==> src/rtl/seven_segment_scan_decoder.sv <==
// Purpose : snoop a multiplexed 4-digit 7-segment bus and rebuild the MM:SS value shown.
// Latency : 1 cycle input register, SETTLE_CYCLES to capture a digit, 1 cycle from the 4th capture to frame_valid.
// Backpress: none; a passive observer that never stalls the bus it watches.
//
// Ports:
//   clock          rising-edge system clock
//   reset          asynchronous active-low reset
//   anode_signals  active-low digit enables (0111 mt, 1011 ot, 1101 st, 1110 so)
//   display_out    active-low cathodes, [6:0] = segments a..g
//   clear_errors   one-cycle pulse clearing the sticky error flags
//   minutes        last published minutes (0..99)
//   seconds        last published seconds (0..99)
//   frame_valid    one-cycle pulse when minutes/seconds update
//   decode_error   sticky: illegal cathode pattern or anode code seen
//   range_error    sticky: a published seconds-tens digit exceeded 5
//   scan_timeout   level: no capture for TIMEOUT_CYCLES cycles
module seven_segment_scan_decoder #(
  parameter int SETTLE_CYCLES  = 16,
  parameter int TIMEOUT_CYCLES = 1000000
) (
  input  logic       clock,
  input  logic       reset,
  input  logic [3:0] anode_signals,
  input  logic [6:0] display_out,
  input  logic       clear_errors,
  output logic [6:0] minutes,
  output logic [6:0] seconds,
  output logic       frame_valid,
  output logic       decode_error,
  output logic       range_error,
  output logic       scan_timeout
);

  localparam int                IDLE_W    = $clog2(TIMEOUT_CYCLES + 1);
  localparam logic [IDLE_W-1:0] TIMEOUT_V = IDLE_W'(TIMEOUT_CYCLES);
  localparam logic [7:0]        SETTLE_V  = 8'(SETTLE_CYCLES);

  typedef enum logic [1:0] {
    S_IDLE     = 2'd0,
    S_SETTLING = 2'd1,
    S_HELD     = 2'd2
  } state_e;

  // ---------------------------------------------------------------------------
  // Input stage plus a one-cycle history used for the stability comparison
  // ---------------------------------------------------------------------------
  logic [3:0] anode_q, anode_p_q;
  logic [6:0] seg_q, seg_p_q;

  // Reset to the blank code so that the reset value itself is not flagged as
  // an illegal anode on the first cycle out of reset.
  always_ff @(posedge clock or negedge reset) begin
    if (!reset) begin
      anode_q   <= 4'hF;
      seg_q     <= 7'h7F;
      anode_p_q <= 4'hF;
      seg_p_q   <= 7'h7F;
    end else begin
      anode_q   <= anode_signals;
      seg_q     <= display_out;
      anode_p_q <= anode_q;
      seg_p_q   <= seg_q;
    end
  end

  // ---------------------------------------------------------------------------
  // Anode classification and cathode decode
  // ---------------------------------------------------------------------------
  logic       anode_legal;
  logic       anode_illegal;
  logic [1:0] digit_idx;   // 3 = minutes tens ... 0 = seconds ones
  logic       same;
  logic       seg_ok;
  logic [3:0] seg_bcd;

  always_comb begin
    anode_legal = 1'b0;
    digit_idx   = 2'd0;
    case (anode_q)
      4'b0111: begin anode_legal = 1'b1; digit_idx = 2'd3; end
      4'b1011: begin anode_legal = 1'b1; digit_idx = 2'd2; end
      4'b1101: begin anode_legal = 1'b1; digit_idx = 2'd1; end
      4'b1110: begin anode_legal = 1'b1; digit_idx = 2'd0; end
      default: begin anode_legal = 1'b0; digit_idx = 2'd0; end
    endcase
  end

  // Anything that is neither one-hot-low nor blank is treated as blank but flagged.
  assign anode_illegal = (anode_q != 4'hF) && !anode_legal;
  assign same          = (anode_q == anode_p_q) && (seg_q == seg_p_q);

  always_comb begin
    seg_ok  = 1'b1;
    seg_bcd = 4'd0;
    case (seg_q)
      7'b0000001: seg_bcd = 4'd0;
      7'b1001111: seg_bcd = 4'd1;
      7'b0010010: seg_bcd = 4'd2;
      7'b0000110: seg_bcd = 4'd3;
      7'b1001100: seg_bcd = 4'd4;
      7'b0100100: seg_bcd = 4'd5;
      7'b0100000: seg_bcd = 4'd6;
      7'b0001111: seg_bcd = 4'd7;
      7'b0000000: seg_bcd = 4'd8;
      7'b0000100: seg_bcd = 4'd9;
      default: begin
        seg_ok  = 1'b0;
        seg_bcd = 4'd0;
      end
    endcase
  end

  // ---------------------------------------------------------------------------
  // Settle FSM: state register
  // ---------------------------------------------------------------------------
  state_e     state_q, state_d;
  logic [7:0] stable_cnt_q, stable_cnt_d;

  always_ff @(posedge clock or negedge reset) begin
    if (!reset) begin
      state_q      <= S_IDLE;
      stable_cnt_q <= 8'd0;
    end else begin
      state_q      <= state_d;
      stable_cnt_q <= stable_cnt_d;
    end
  end

  // Settle FSM: next state
  always_comb begin
    state_d      = state_q;
    stable_cnt_d = stable_cnt_q;
    case (state_q)
      S_IDLE: begin
        if (anode_legal) begin
          state_d      = S_SETTLING;
          stable_cnt_d = 8'd1;
        end
      end
      S_SETTLING: begin
        if (!anode_legal) begin
          state_d      = S_IDLE;
          stable_cnt_d = 8'd0;
        end else begin
          // stable_cnt_q < SETTLE_V here, so the increment cannot wrap.
          stable_cnt_d = same ? stable_cnt_q + 8'd1 : 8'd1;
        end
      end
      S_HELD: begin
        if (!anode_legal) begin
          state_d      = S_IDLE;
          stable_cnt_d = 8'd0;
        end else if (!same) begin
          state_d      = S_SETTLING;
          stable_cnt_d = 8'd1;
        end
      end
      default: begin
        state_d      = S_IDLE;
        stable_cnt_d = 8'd0;
      end
    endcase
    // Folding the threshold in here lets SETTLE_CYCLES=1 capture straight
    // from IDLE or from a HELD digit that just changed.
    if (state_d == S_SETTLING && stable_cnt_d >= SETTLE_V) begin
      state_d = S_HELD;
    end
  end

  // Settle FSM: outputs
  logic settle_evt;
  logic capture;
  logic bad_seg;

  always_comb begin
    // Entering HELD from anything other than an unchanged HELD is a settle event.
    settle_evt = (state_d == S_HELD) && !((state_q == S_HELD) && same);
    capture    = settle_evt && seg_ok;
    bad_seg    = settle_evt && !seg_ok;
  end

  // ---------------------------------------------------------------------------
  // Digit store, frame assembly, error flags, timeout
  // ---------------------------------------------------------------------------
  logic [3:0][3:0]   digit_q, digit_d;
  logic [3:0]        mask_q, mask_d;
  logic [6:0]        minutes_q, minutes_d;
  logic [6:0]        seconds_q, seconds_d;
  logic              frame_valid_q, frame_valid_d;
  logic              decode_error_q, decode_error_d;
  logic              range_error_q, range_error_d;
  logic [IDLE_W-1:0] idle_cnt_q, idle_cnt_d;
  logic              publish;

  always_comb begin
    publish = (mask_q == 4'hF);

    // Publishing empties the mask; a capture on the same cycle starts the next frame.
    mask_d  = publish ? 4'h0 : mask_q;
    digit_d = digit_q;
    if (capture) begin
      mask_d[digit_idx]  = 1'b1;
      digit_d[digit_idx] = seg_bcd;
    end

    minutes_d     = minutes_q;
    seconds_d     = seconds_q;
    frame_valid_d = publish;
    if (publish) begin
      minutes_d = 7'(digit_q[3]) * 7'd10 + 7'(digit_q[2]);
      seconds_d = 7'(digit_q[1]) * 7'd10 + 7'(digit_q[0]);
    end

    // A new error event overrides a coincident clear.
    decode_error_d = (decode_error_q & ~clear_errors) | anode_illegal | bad_seg;
    range_error_d  = (range_error_q & ~clear_errors) | (publish && (digit_q[1] > 4'd5));

    if (capture) begin
      idle_cnt_d = '0;
    end else if (idle_cnt_q < TIMEOUT_V) begin
      idle_cnt_d = idle_cnt_q + IDLE_W'(1);
    end else begin
      idle_cnt_d = idle_cnt_q;
    end
  end

  always_ff @(posedge clock or negedge reset) begin
    if (!reset) begin
      digit_q        <= '0;
      mask_q         <= 4'h0;
      minutes_q      <= 7'd0;
      seconds_q      <= 7'd0;
      frame_valid_q  <= 1'b0;
      decode_error_q <= 1'b0;
      range_error_q  <= 1'b0;
      idle_cnt_q     <= '0;
    end else begin
      digit_q        <= digit_d;
      mask_q         <= mask_d;
      minutes_q      <= minutes_d;
      seconds_q      <= seconds_d;
      frame_valid_q  <= frame_valid_d;
      decode_error_q <= decode_error_d;
      range_error_q  <= range_error_d;
      idle_cnt_q     <= idle_cnt_d;
    end
  end

  assign minutes      = minutes_q;
  assign seconds      = seconds_q;
  assign frame_valid  = frame_valid_q;
  assign decode_error = decode_error_q;
  assign range_error  = range_error_q;
  assign scan_timeout = (idle_cnt_q >= TIMEOUT_V);

endmodule

==> config.mk <==
export PLATFORM = ihp-sg13g2
export DESIGN_NAME = seven_segment_scan_decoder
export DESIGN_NICKNAME = d
export VERILOG_FILES = /design/src/rtl/seven_segment_scan_decoder.sv
export SDC_FILE = /design/constraint.sdc
export NUM_CORES = 1
export LEC_CHECK = 0
export BUFFER_PORTS_ARGS = -buffer_cell sg13g2_buf_2
export CAP_MARGIN = 40
export CORE_ASPECT_RATIO = 0.7
export CORE_MARGIN = 17
export CORE_UTILIZATION = 26
export CTS_CLUSTER_SIZE = 4
export DETAILED_ROUTE_END_ITERATION = 6
export HOLD_SLACK_MARGIN = 0.05
export MAX_ROUTING_LAYER = Metal4
export PLACE_DENSITY = 0.48
export SLEW_MARGIN = 20
export SYNTH_ARGS = -nofsm -noshare
export SYNTH_HDL_FRONTEND = slang
export SYNTH_SLANG_ARGS = --single-unit
==> constraint.sdc <==
create_clock -name clock -period 1.72 [get_ports clock]
set_input_delay 0.172 -clock clock [delete_from_list [all_inputs] [get_ports clock]]
set_output_delay 0.172 -clock clock [all_outputs]
set_load 0.02 [all_outputs]
### After elaboration in Yosys (flattened, before gate mapping)

Cells that the tools add are included.

* latch bits: 0
* register bits after elaboration: 89
* memory bits (read-only): 0
* bits in writable memories: 0
* logic and storage cells: 99
* memories: 0
* output and inout port bits: 18
* input bits: 14

* muxes and demuxes: 25
* multiply operators: 2
* order comparisons: 6
* $add $sub $neg: 4
* bitwise operators: 7
* equality and inequality tests: 21
* reductions and logical operators: 17
* divide/modulo/power cells: 0
* shift-type cells: 0

Operators with widths (number)
* 2-to-1 mux 20 bit: 2
* 2-to-1 mux 8 bit: 5
* one-hot mux 4 bit (9 select lines): 1
* one-hot mux 8 bit (3 select lines): 1
* adder 20 x 1 -> 20 bit, second input constant: 1
* >= comparator 20 bit, second input constant: 1
* < comparator 20 bit, second input constant: 1
* bitwise mux 16 bit: 1
* == test 4 bit, second input constant: 4
* adder 7 x 4 -> 7 bit: 2
* == test 7 x 3 -> 1 bit, second input constant: 2
* == test 7 x 6 -> 1 bit, second input constant: 2
* == test 7 bit, second input constant: 2
* multiplier 4 x 3 -> 6 bit, second input constant: 2
* 2-to-1 mux 4 bit: 3
* one-hot mux 2 bit (3 select lines): 2
* 2-to-1 mux 2 bit: 5
* OR reduction 10 bit: 1
* logical AND 1 bit: 9
* adder 8 x 1 -> 8 bit, second input constant: 1
* demux 4 bit (select 2 bit): 1
* >= comparator 8 x 5 -> 1 bit, second input constant: 1
* == test 7 x 1 -> 1 bit, second input constant: 1
* == test 7 x 4 -> 1 bit, second input constant: 1
* other kinds (21): 30

### Longest topological paths before layout

Gate-level depths: netlist of run 1.

* word-level depth: 12
* depth in mapped cells: 12
* gate-level depth less buffers: 8

### Worst setup path after synthesis of run 1

Ideal clock, no wire load.

* path kind: reg2reg
* start point: register anode_q[1]
* end point: register digit_q[5] in the netlist's numbering
* required time: 1598 ps
* path buffers: 4
* slack: 144 ps
* cell stages (with the launch flop): 13
* library setup time: 122 ps
* arrival: 1454 ps
* period minus slack after synthesis: 1576 ps
* cells stage by stage: dfrbpq_1 -> buf_16 -> or2_2 -> a21oi_2 -> or2_1 -> buf_8 -> nor3_2 -> a221oi_1 -> nand4_1 -> buf_4 -> nand4_1 -> buf_4 -> mux2_1

* word-level cells in the longest chain between the ends: 11
* elaborated cells on any way between the ends: 35
* classes of those cells: 3 x order compare; 7 x eq/ne; 17 x mux; 8 x reduce/logical

RTL lines
* start, declared: RTL line 47 `logic [3:0] anode_q, anode_p_q;`
* start signal, assigned: RTL line 59 `anode_q <= anode_signals;`
* == test 4 bit, or another cell as far along: RTL line 79 `case (anode_q)`
* OR reduction 4 bit (no source line) / logical AND 1 bit (equally long branches)
* 2-to-1 mux 1 bit, or another cell as far along: RTL line 79
* 2-to-1 mux 8 bit, or another cell as far along: RTL line 150 `if (!anode_legal) begin`
* one-hot mux 8 bit (3 select lines) / one-hot mux 2 bit (3 select lines) (equally long branches): RTL line 133 `case (state_q)`
* >= comparator 8 x 5 -> 1 bit / == test 2 x 1 -> 1 bit (equally long branches): RTL line 165 `if (state_d == S_SETTLING && stable_cnt_d >= SETTLE_V) begin`
* logical AND 1 bit: RTL line 165
* 2-to-1 mux 2 bit: RTL line 165
* == test 2 bit: RTL line 177 `settle_evt = (state_d == S_HELD) && !((state_q == S_HELD) && same);`
* logical AND 1 bit: RTL line 177
* logical AND 1 bit: RTL line 178 `capture = settle_evt && seg_ok;`
* end signal, assigned: RTL line 238 `digit_q <= digit_d;`
* end, declared: RTL line 185 `logic [3:0][3:0] digit_q, digit_d;`

Several ways; a longest one is shown, not always the timed one.
A chain may end at the register's enable or synchronous reset.

### Worst setup path in the final report of run 1

* start point: register anode_q[1]
* end point: register idle_cnt_q[0]

* word-level cells in the longest chain between the ends: 12
* elaborated cells on any way between the ends: 30
* classes of those cells: 1 x order compare; 7 x eq/ne; 14 x mux; 8 x reduce/logical

RTL lines
* == test 4 bit, or another cell as far along: RTL line 79
* OR reduction 4 bit (no source line) / logical AND 1 bit (equally long branches)
* 2-to-1 mux 1 bit, or another cell as far along: RTL line 79
* 2-to-1 mux 8 bit, or another cell as far along: RTL line 150
* one-hot mux 8 bit (3 select lines) / one-hot mux 2 bit (3 select lines) (equally long branches): RTL line 133
* >= comparator 8 x 5 -> 1 bit / == test 2 x 1 -> 1 bit (equally long branches): RTL line 165
* logical AND 1 bit: RTL line 165
* 2-to-1 mux 2 bit: RTL line 165
* == test 2 bit: RTL line 177
* logical AND 1 bit *: RTL line 177
* logical AND 1 bit *: RTL line 178
* 2-to-1 mux 20 bit / nonzero test 2 bit (equally long branches)
* end signal, assigned: RTL line 245 `idle_cnt_q <= idle_cnt_d;`
* end, declared: RTL line 192 `logic [IDLE_W-1:0] idle_cnt_q, idle_cnt_d;`

Mark *: on every way between the ends. The rest lies on a longest branch, timed or not.

==> results.md, run 1 <==
- Run status: finished, violations left
- Failing checks: fanout limit
- Worst-Margin Slew: between 0.4 and 0.5 ns
- DR pass1 iterations: 4
- FP Rows: 40
- Worst Path Required: 1.89 ns
- Fillers: 2,181
- PD cells: roughly 500 nW/um^2
- Clock transition at path regs: 0.03 ns
- Crit Path Class: reg2reg
- Core area: 33,000 um^2
- Number of global-route vias before repair: roughly 3,800
- Clk_skew: slightly above 0.005 ns
- Static leakage: around 1.5 uW
- Non-filler instance count after layout: slightly below 600
- # nets final: between 500 and 600
- Initial core utilization: about a quarter
- Initial antenna violation count: 0
- DRC: 0
- Gr ovfl total: 0
- Synthesized flop and latch total: roughly 90
- FMAX: just over 0.6 GHz
- First-pass GRT wire length: ~24 mm
- Max Slew Vio Count: 0
- Period utilisation layout: 96.3%
- Avg Inst Size Synth: around 18 um^2
- Yosys warning total: 1
- Mapped Area: 8720 um^2
- Post-Syn Instances: between 400 and 500
- Synth top area share: between 50% and 60%
- Final hold vios: 0
- Worst slew margin: a little over four fifths
- Slowest cell on the critical path: dfrbpq_1
- Bufs on Longest Clock Path: 2
- Reg area: roughly 4400 um^2
- CP Capture Type: register
- Area Growth Syn to Fin: 14.9%
- CTS Buf Count: 17
- WL/cell: ~25 um
- Chip Height: between 150 and 200 um
- Fin worst setup slack: between 0.06 and 0.07 ns
- Worst skew pair latency: ~0.29 ns
- Final ANT Viol Nets: 0
- Dpl ws: -0.0578 ns
- Largest net degree at the start of global routing: 17
- Die area: about 47,000 um^2
- Crit-path cells: or2_2 > a21oi_2 > or2_2 > nor3_2 > buf_1 > o21ai_1 > nand4_1 > buf_8 > and2_2 > buf_4 > nor3_2
- Via Count: ~3,500
- Max Cap Viol: 0
- Max-fanout violation count: 1
- Min-delay worst type: in2reg
- Root Buffer: buf_8
- Via density: ~6.0
- # setup viols final: 0
- Post-DP HPWL: ~11 mm
- Slowest Stage Delay on Critical Path: approximately 0.21 ns
- Worst IR Drop VDD: 8.89 mV
- Die span in x: between 200 and 300 um
- Top delay family on crit path: simple AND/OR/NAND/NOR gates
- Area contributors post-synth: dfrbpq_1, o21ai_1, xor2_1
- RSZ-0062 raised after global routing: yes
- Period minus WS final: 1.66 ns
- Crit Path Max Fanout: 7
- RePlAce Congestion: 0.578
- Area leader, netlist: dfrbpq_1
- H-tree depth: 4
- WP buf/inv: 3
- Synth unique cells: 39
- Worst setup SP type: register
- Top FF cell, synth: dfrbpq_1
- N_diodes: 0
- Layout cell share with drive strength beyond 1: around 16%
- Area occupied by multi-input gates: 3600 um^2
- Sequential area share after synthesis: 50.0%
- Gr usage total: between 5 and 6%
- Placed Cells: about 540
- Clock sinks: 89
- Hold Slack: 0.0830 ns
- DRT iter0 DRCs: roughly 140
- Critical Path AT: ~1.8 ns
- Ports: 32
- Tapcells: 0
- CTS tree: done
- Final WL: 14.5 mm
- Syn Nets: just over 500
- Number of I/O port buffers: 31
## sequential cells by signal, summed over array words and instances, names as in the netlist, 2 cells and up
name          flops
seconds           7
anode_p_q         4
seg_p_q           7
digit_q          16
state_q           2
seg_q             7
minutes           7
idle_cnt_q       20
mask_q            4
anode_q           4
stable_cnt_q      8
## tightest hold or removal path, delay by kind of cell
| kind | cells | cell delay [ns] |
|---|---|---|
| AND/OR/NAND/NOR | 1 | 0.06 |
| AO/OA/AOI/OAI | 1 | 0.04 |
| buffers and inverters | 1 | 0.05 |
## layout make-up
| class | instances | share of cell area [%] |
|---|---|---|
| Sequential cell | 89 | 43.6 |
| Clock buffer | 17 | 7.48 |
| Inverter | 31 | 1.69 |
| Multi-Input combinational cell | 332 | 35.9 |
| Timing Repair Buffer | 114 | 10.9 |
| Clock inverter | 7 | 0.381 |
## power by group
| part | internal (uW) | switching, uW |
|---|---|---|
| Clock | 1400 | 642 |
| Sequential | 2810 | 14.0 |
| Combinational | 72.8 | 98.5 |
| Total | 4280 | 755 |
## cell usage in the layout (no fill, tap or decap), types with 16 or more instances in the layout
| master | instances |
|---|---|
| dfrbpq_1 | 84 |
| buf_1 | 60 |
| o21ai_1 | 53 |
| nand2_1 | 39 |
| inv_1 | 38 |
| buf_2 | 34 |
| xor2_1 | 30 |
| xnor2_1 | 22 |
| nor2_1 | 21 |
| nand3_1 | 20 |
| mux2_1 | 20 |
| nor2_2 | 16 |
| buf_16 | 16 |
## logic make-up (layout without fill, tap and decap cells)
group                  after synthesis  in the layout  synth area share, %
AO/OA/AOI/OAI                       82             82                 9.14
flip-flops                          89             89                 50.0
XOR/XNOR                            52             52                 8.66
AND/OR/NAND/NOR                    178            178                 18.7
multiplexers                        20             20                 4.16
buffers and inverters               76            169                 9.28
## metrics by stage
step / instance area [um^2] / util, % / total power, uW / setup TNS, ns
after floorplan: 8720 / - / 2950 / 0
after global routing: 10000 / 30.3 / 5190 / -0.495
final: 10000 / 30.3 / 5040 / 0
after CTS: 9820 / 29.7 / 5080 / 0
after detailed placement: 8790 / 26.6 / 3000 / -0.452
after global placement: 8790 / 26.6 / 3000 / 0
## synthesized netlist by cell type, types with 2 or more instances
library cell  number
nor4_1             3
nand2_1           39
mux2_1            20
nor3_1            11
xnor2_1           22
nor2_1            34
o21ai_1           53
buf_4             14
a221oi_1           3
a22oi_1            4
nand3b_1           2
and4_1             4
buf_2              6
a21oi_1           15
and2_1             8
nor2b_1            8
nand3_1           20
dfrbpq_1          89
and3_1             3
buf_8             10
nand4_1           15
nand2b_1           9
or2_1              7
inv_1             31
a21oi_2            2
nor2_2             3
nor4_2             2
nor3_2             3
a21o_1             5
buf_1             14
xor2_1            30
## timing repair
item / CTS / global route
gates resized for setup: 0 / 24
setup buffers: 5 / 13
pin swaps: 1 / 12
hold buffers: 11 / 0
hold endpoints to repair: 11 / 0
endpoints found under the setup margin: 16 / 40
## worst paths after layout
path	slack [ns]	cells past startpoint	start	end
worst max register to register	0.06	11	anode_q[1]	idle_cnt_q[0]
worst max-delay path	0.06	11	anode_q[1]	idle_cnt_q[0]
min in group asynchronous	0.09	1	reset	idle_cnt_q[0]
worst min-delay path	0.08	3	clear_errors	range_error
worst min register to register	0.23	0	seg_q[5]	seg_p_q[5]
max in group asynchronous	1.08	3	reset	decode_error
## per-layer routing
| metal | track usage [%] | vias to the layer above | routed length, um |
|---|---|---|---|
| Metal1 | - | 1906 | - |
| Metal2 | 9.35 | 1581 | 6780 |
| Metal3 | 7.97 | 32 | 7560 |
| Metal4 | 0 | 0 | 138 |
| Metal5 | - | - | 0 |
No activity file was read; power rests on OpenSTA's default activity.
==> run 2, diff against run 1 <==
--- a/config.mk
+++ b/config.mk
@@ -5,7 +5,8 @@
 export SDC_FILE = /design/constraint.sdc
 export NUM_CORES = 1
 export LEC_CHECK = 0
-export BUFFER_PORTS_ARGS = -buffer_cell sg13g2_buf_2
+export ABC_AREA = 1
+export BUFFER_PORTS_ARGS = -buffer_cell sg13g2_buf_4
 export CAP_MARGIN = 40
 export CORE_ASPECT_RATIO = 0.7
 export CORE_MARGIN = 17
==> run 2 against run 1 <==
Critical path depth rose by 5. The run still ends with fanout limit unresolved. Clock skew rose by 0.0033 ns. Non-clock buffer count fell by 3. Routed wire length fell by 8.6%.
==> results.md, run 2 <==
- Clk_skew: 0.00837 ns (+0.00331 ns)
- Max-fanout violation count: 1 (unchanged)
- Register with the most flip-flops: idle_cnt_q
- Root Buffer: buf_8
- Die area: 43,900 um^2 (-7.3%)
- Worst IR Drop VDD: 4.79 mV (-46%)
- Yosys warning total: 1 (unchanged)
- Worst slew margin: 90.2% (+6.9 points)
- Dpl ws: 0.0149 ns (+0.0727 ns)
- Via density: 5.47 (-8.2%)
- Avg Inst Size Synth: 15.6 um^2 (-11%)
- Sequential area share after synthesis: 54.7% (+4.7 points)
- RSZ-0062 raised after global routing: yes
- Synth unique cells: 29 (-26%)
- Crit Path Max Fanout: 5 (-2)
- Fin Setup TNS: 0 ns (unchanged)
- Failing checks: fanout limit
- Max reg flops: 20 (unchanged)
- Static leakage: 1.30 uW (-13%)
- Bufs on Longest Clock Path: 2 (unchanged)
- Number of I/O port buffers: 31 (unchanged)
- Min-delay worst type: reg2reg
- Worst skew pair latency: 0.30 ns (about the same)
- Top FF cell, synth: dfrbpq_1
- Gr ovfl total: 0 (unchanged)
- Clock sinks: 89 (unchanged)
- Commonest cells after routing, fill and taps aside: dfrbpq_1, inv_1, nand2_1
- Max Slew Vio Count: 0 (unchanged)
- Via Count: 3,481 (-1.1%)
- # nets final: 645 (+7.7%)
- Clock transition at path regs: 0.03 ns (about the same)
- # setup viols final: 0 (unchanged)
- Logic pwr share: 3.5% (about the same)
- Mapped Area: 7970 um^2 (-8.6%)
- CTS tree: done
- PD cells: 508 nW/um^2 (+0.89%)
- Clock share of power: 40.7% (about the same)
- Core area: 30,000 um^2 (-9.2%)
- FP Rows: 38 (-5.0%)
- Period minus WS final: 1.62 ns (-0.0405 ns)
- Worst Path Required: 1.90 ns (about the same)
- First-pass GRT wire length: 22.2 mm (-5.3%)
- Max Cap Viol: 0 (unchanged)
- Post-Syn Instances: 512 (+3.0%)
- Commonest non-fill, non-tap cell in the layout: dfrbpq_1
- Area Growth Syn to Fin: 25.1%
- CTS Buf Count: 17 (unchanged)
- Sequential group share of total power: 55.8% (-0.2 points)
- Chip Height: 180 um (-3.6%)
- Post-DP HPWL: 10.1 mm (-9.0%)
- Worst hold start: anode_q[3]
- Layout cell share with drive strength beyond 1: 18.4% (+2.3 points)
- Gr usage total: 5.90% (-0.097 points)
- Top-count cell post-synth: nand2_1
- Area leader, netlist: dfrbpq_1
- Number of global-route vias before repair: 3,820 (-0.39%)
- Largest registers: idle_cnt_q: 20 flops, digit_q: 16 flops, stable_cnt_q: 8 flops
- Tapcells: 0 (unchanged)
- Initial core utilization: 26.6% (+0.17 points)
- Sw power: 765 uW (+1.4%)
- Syn Nets: 526 (+2.9%)
- Period utilisation layout: 94.0% (-2.4 points)
- DR pass1 iterations: 4 (unchanged)
- Non-filler instance count after layout: 636 (+7.8%)
- Worst setup SP type: register
- Commonest cells post-synth: nand2_1, dfrbpq_1, inv_1, nor2_1, nand3_1
- WL/cell: 20.8 um (-15%)
- H-tree depth: 4 (unchanged)
- Synth top area share: 54.7% (+4.7 points)
- Final WL: 13.2 mm (-8.6%)
- Int Pwr: 4290 uW (+0.23%)
- Largest net degree at the start of global routing: 17 (unchanged)
- Area contributors post-synth: dfrbpq_1, nand2_1, nor2_1
- Final hold vios: 0 (unchanged)
- RePlAce Congestion: 0.564 (-2.4%)
- RR Startpoint: anode_q[2]
- Die span in x: 243 um (-3.8%)
- DRT iter0 DRCs: 116 (-19%)
- Worst-Margin Slew: 0.245 ns (-0.172 ns)
- Fin worst setup slack: 0.104 ns (+0.0405 ns)
- CP Capture Type: register
- Ports: 32 (unchanged)
- Critical Path AT: 1.80 ns (-0.02 ns)
- FMAX: 0.619 GHz (+2.5%)
- N_diodes: 0 (unchanged)
- Crit Path Class: reg2reg
- Synthesized flop and latch total: 89 (unchanged)
- Placed Cells: 582 (+8.4%)
- CP Launch Point: anode_q[2]
- Final ANT Viol Nets: 0 (unchanged)
- Run status: finished, violations left
- DRC: 0 (unchanged)
- Initial antenna violation count: 0 (unchanged)
- Switch share: 15.1% (+0.15 points)
==> run 2: changes by cell type after synthesis, sizes merged, moves of 8 or more <==
cell   previous run  this run
nor2             37        63
or2               8         0
inv              31        77
nand2            40        98
xor2             30         8
nor3             14        28
nand3            20        37
mux2             20         3
o21ai            53        25
buf              45        11
==> run 2: cell families (layout without fill, tap and decap cells) <==
kind of cell    count (synthesis)  in the layout  share of synthesized area, %
mux                             3              3                         0.683
simple gates                  264            264                          27.9
xor+xnor                       27             27                          4.92
compound gates                 41             41                          4.85
flops                          89             89                          54.7
buf+inv                        88            212                          6.97
==> run 2: worst max-delay path, cell delays in order, from the launching register on <==
cell	delay (ns)
dfrbpq_2	0.20
inv_2	0.03
nor2_1	0.04
nand2_2	0.04
nand2_2	0.07
nor3_2	0.18
nor2_2	0.12
nand2_2	0.05
nand2_2	0.06
nand2_2	0.04
nand2_2	0.05
nor2_2	0.08
nand3_1	0.19
nand4_1	0.12
buf_4	0.12
buf_1	0.07
o21ai_1	0.04
==> run 2: stage by stage <==
| stage | utilization [%] | cell area (um^2) | total power [uW] | hold WS, ns |
|---|---|---|---|---|
| after global routing | 33.2 | 9960 | 5210 | 0.254 |
| after CTS | 32.2 | 9660 | 5100 | 0.0515 |
| after detailed placement | 28.9 | 8650 | 2990 | 0.245 |
| after global placement | 28.9 | 8650 | 2990 | 0.231 |
| after floorplan | - | 7970 | 2920 | 0.212 |
| final | 33.2 | 9960 | 5060 | 0.242 |
==> run 2: cell type report <==
class	count	area [um^2]
repair buffers	111	1220
fillers	1989	20000
multi-input cells	335	3150
flip-flops and latches	89	4370
inverters	77	430
clock inverters	7	38.1
clock buffers	17	749
==> run 2: power groups by stage <==
stage                     Clock (uW)  Sequential [uW]  Combinational (uW)
final                           2060             2820                 176
after global placement             0             2840                 149
after detailed placement           0             2840                 151
after floorplan                    0             2850                77.3
after CTS                       2110             2820                 168
after global routing            2190             2820                 198
==> run 2: final timing paths <==
kind / to / slack, ns / cells past startpoint
worst max-delay path: mask_q[2] / 0.10 / 16
worst min-delay path: anode_p_q[3] / 0.24 / 0
worst max register to register: mask_q[2] / 0.10 / 16
worst min register to register: anode_p_q[3] / 0.24 / 0
max in group asynchronous: seg_p_q[1] / 0.72 / 4
min in group asynchronous: digit_q[1] / 0.45 / 2
==> run 2: layer usage <==
metal   wire, um  global-route usage [%]
Metal5         0                       -
Metal4        71                       0
Metal3      6570                    7.96
Metal2      6590                    9.25
==> run 2: repair_timing <==
item                                    CTS  global route
pin swaps                                 3            25
gates resized for setup                   1            41
setup buffers                             3            15
endpoints found under the setup margin    2            42
hold buffers                             12             1
endpoints found under the hold margin    12             2
==> run 3, diff against run 2 <==
--- a/config.mk
+++ b/config.mk
@@ -5,9 +5,7 @@
 export SDC_FILE = /design/constraint.sdc
 export NUM_CORES = 1
 export LEC_CHECK = 0
-export ABC_AREA = 1
 export BUFFER_PORTS_ARGS = -buffer_cell sg13g2_buf_4
-export CAP_MARGIN = 40
 export CORE_ASPECT_RATIO = 0.7
 export CORE_MARGIN = 17
 export CORE_UTILIZATION = 26
==> run 3 against run 2 <==
The flow still finishes with violations (fanout limit). Largest cell class unchanged. Global-route usage grew 0.24 points. Cell count down 6.9%. Worst setup slack got worse by 0.038 ns. Sequential power about the same. Design area rose by 1.5%. Clock skew down 0.0033 ns. Combinational power increased by 4%. Sequential share of layout area down 0.68 points.
==> results.md, run 3 (synthesized netlist as in run 1, its figures left out) <==
- WL Metal2: 6.82 mm (+3.6%)
- Crit-path cells: xor2_1 > nor4_2 > nand2_2 > buf_1 > nor3_1 > a221oi_1 > nand4_1 > buf_2 > nand4_1 > buf_2 > mux2_1
- CTS Buf Count: 17 (unchanged)
- First-pass GRT wire length: 24.0 mm (+8.1%)
- Period utilisation layout: 96.2% (+2.2 points)
- Root Buffer: buf_8
- Commonest cells after routing, fill and taps aside: dfrbpq_1, buf_1, o21ai_1
- Worst slew margin: 82.8% (-7.4 points)
- Bufs on Longest Clock Path: 2 (unchanged)
- Gr ovfl total: 0 (unchanged)
- Hold Slack: 0.0789 ns (-0.163 ns)
- Max-fanout violation count: 1 (unchanged)
- Via density: 6.01 (+9.7%)
- FMAX: 0.604 GHz (-2.3%)
- DRT iter0 DRCs: 140 (+21%)
- Clock sinks: 89 (unchanged)
- Crit Path Max Fanout: 7 (+2)
- Initial antenna violation count: 0 (unchanged)
- Fin Setup TNS: 0 ns (unchanged)
- Top delay family on crit path: simple AND/OR/NAND/NOR gates
- Post-DP HPWL: 11.2 mm (+11%)
- Largest net degree at the start of global routing: 17 (unchanged)
- Worst Path Required: 1.90 ns (about the same)
- Via Count: 3,556 (+2.2%)
- DRC: 0 (unchanged)
- Commonest non-fill, non-tap cell in the layout: dfrbpq_1
- Largest registers: idle_cnt_q: 20 flops, digit_q: 16 flops, stable_cnt_q: 8 flops
- Crit Path Class: reg2reg
- Layout cell share with drive strength beyond 1: 13.9% (-4.5 points)
- Final hold vios: 0 (unchanged)
- Die span in x: 253 um (+4.0%)
- N_diodes: 0 (unchanged)
- # nets final: 601 (-6.8%)
- Max Slew Vio Count: 0 (unchanged)
- Run status: finished, violations left
- Number of I/O port buffers: 31 (unchanged)
- Gr usage total: 6.14% (+0.24 points)
- Number of global-route vias before repair: 3,806 (-0.37%)
- # setup viols final: 0 (unchanged)
- Clock transition at path regs: 0.03 ns (about the same)
- Core area: 33,000 um^2 (+10%)
- RePlAce Congestion: 0.586 (+3.8%)
- Register with the most flip-flops: idle_cnt_q
- Die area: 47,300 um^2 (+7.8%)
- Metal3 wire length: 7.61 mm (+16%)
- Fillers: 2,153 (+8.2%)
- Max Cap Viol: 0 (unchanged)
- Initial core utilization: 26.4% (-0.17 points)
- Tapcells: 0 (unchanged)
- Worst setup SP type: register
- Worst IR Drop VDD: 7.01 mV (+47%)
- Min-delay worst type: in2reg
- Critical Path AT: 1.83 ns (+0.03 ns)
- FP Rows: 40 (+5.3%)
- Slowest Stage Delay on Critical Path: 0.21 ns (about the same)
- Ports: 32 (unchanged)
- Worst-Margin Slew: 0.430 ns (+0.185 ns)
- Period minus WS final: 1.65 ns (+0.0381 ns)
- DR pass1 iterations: 4 (unchanged)
- Max reg flops: 20 (unchanged)
- CP Capture Type: register
- WL/cell: 24.8 um (+19%)
- Area Growth Syn to Fin: 16.0%
- Wire length on Metal4: 253 um (+260%)
- WP buf/inv: 3 (unchanged)
- Static leakage: 1.50 uW (+15%)
- H-tree depth: 4 (unchanged)
- Final WL: 14.7 mm (+11%)
- Slowest cell on the critical path: dfrbpq_2
- Final ANT Viol Nets: 0 (unchanged)
- R2r setup slk: 0.07 ns (-0.04 ns)
- CTS tree: done
- PD cells: 502 nW/um^2 (-1.2%)
- Failing checks: fanout limit
- Clk_skew: 0.00505 ns (-0.00332 ns)
- Chip Height: 187 um (+3.7%)
- Worst skew pair latency: 0.30 ns (about the same)
==> run 3: repair_timing <==
item                                   4_1_cts  5_1_grt
pin swaps                                    1       16
resized for setup                            1       10
setup endpoints to repair                    9       35
setup buffers                                1       18
endpoints found under the hold margin       11        0
hold buffers                                11        0
==> run 3: worst min-delay path, cell delays in order <==
cell	delay, ns
buf_4	0.07
nand2b_1	0.07
o21ai_1	0.04
==> run 3: report_power, final <==
part	switching (uW)	internal (uW)
Sequential	15.5	2810
Combinational	102	81.1
Clock	663	1400
Total	780	4290
==> run 3: area by class of cell <==
cell class | count | area [um^2] | area share (%)
clock buffer | 17 | 749 | 7.41
inverter | 31 | 169 | 1.67
clock inverter | 7 | 38.1 | 0.377
timing repair buffer | 116 | 1220 | 12.1
sequential | 89 | 4370 | 43.2
multi-input combinational | 332 | 3570 | 35.3
==> run 3: through the flow <==
step	setup WS [ns]	cell area [um^2]	total power, uW	std cells	util [%]
final	0.0655	10100	5070	592	30.6
after global routing	-0.0116	10100	5220	592	30.6
after CTS	0.0268	9940	5120	574	30.1
after detailed placement	-0.0151	8970	3010	538	27.2
after global placement	0.0702	8970	3000	538	27.2
after floorplan	0.144	8720	2950	497	-
==> run 3: path summary, 6_finish.rpt <==
check                      depth (start not counted)         start             to
hold reg to reg                                    0    anode_q[0]   anode_p_q[0]
max in group asynchronous                          3         reset     seconds[5]
hold / removal                                     3  clear_errors    range_error
setup / recovery                                  11    anode_q[0]     digit_q[5]
setup reg to reg                                  11    anode_q[0]     digit_q[5]
min in group asynchronous                          2         reset  idle_cnt_q[2]
==> run 3: routing by layer <==
layer / track usage, % / share of wire (%) / vias to the layer above
Metal1: - / - / 1901
Metal2: 9.73 / 46 / 1605
Metal3: 8.01 / 52 / 50
Metal4: 0.0288 / 1.7 / 0
Metal5: - / 0 / -
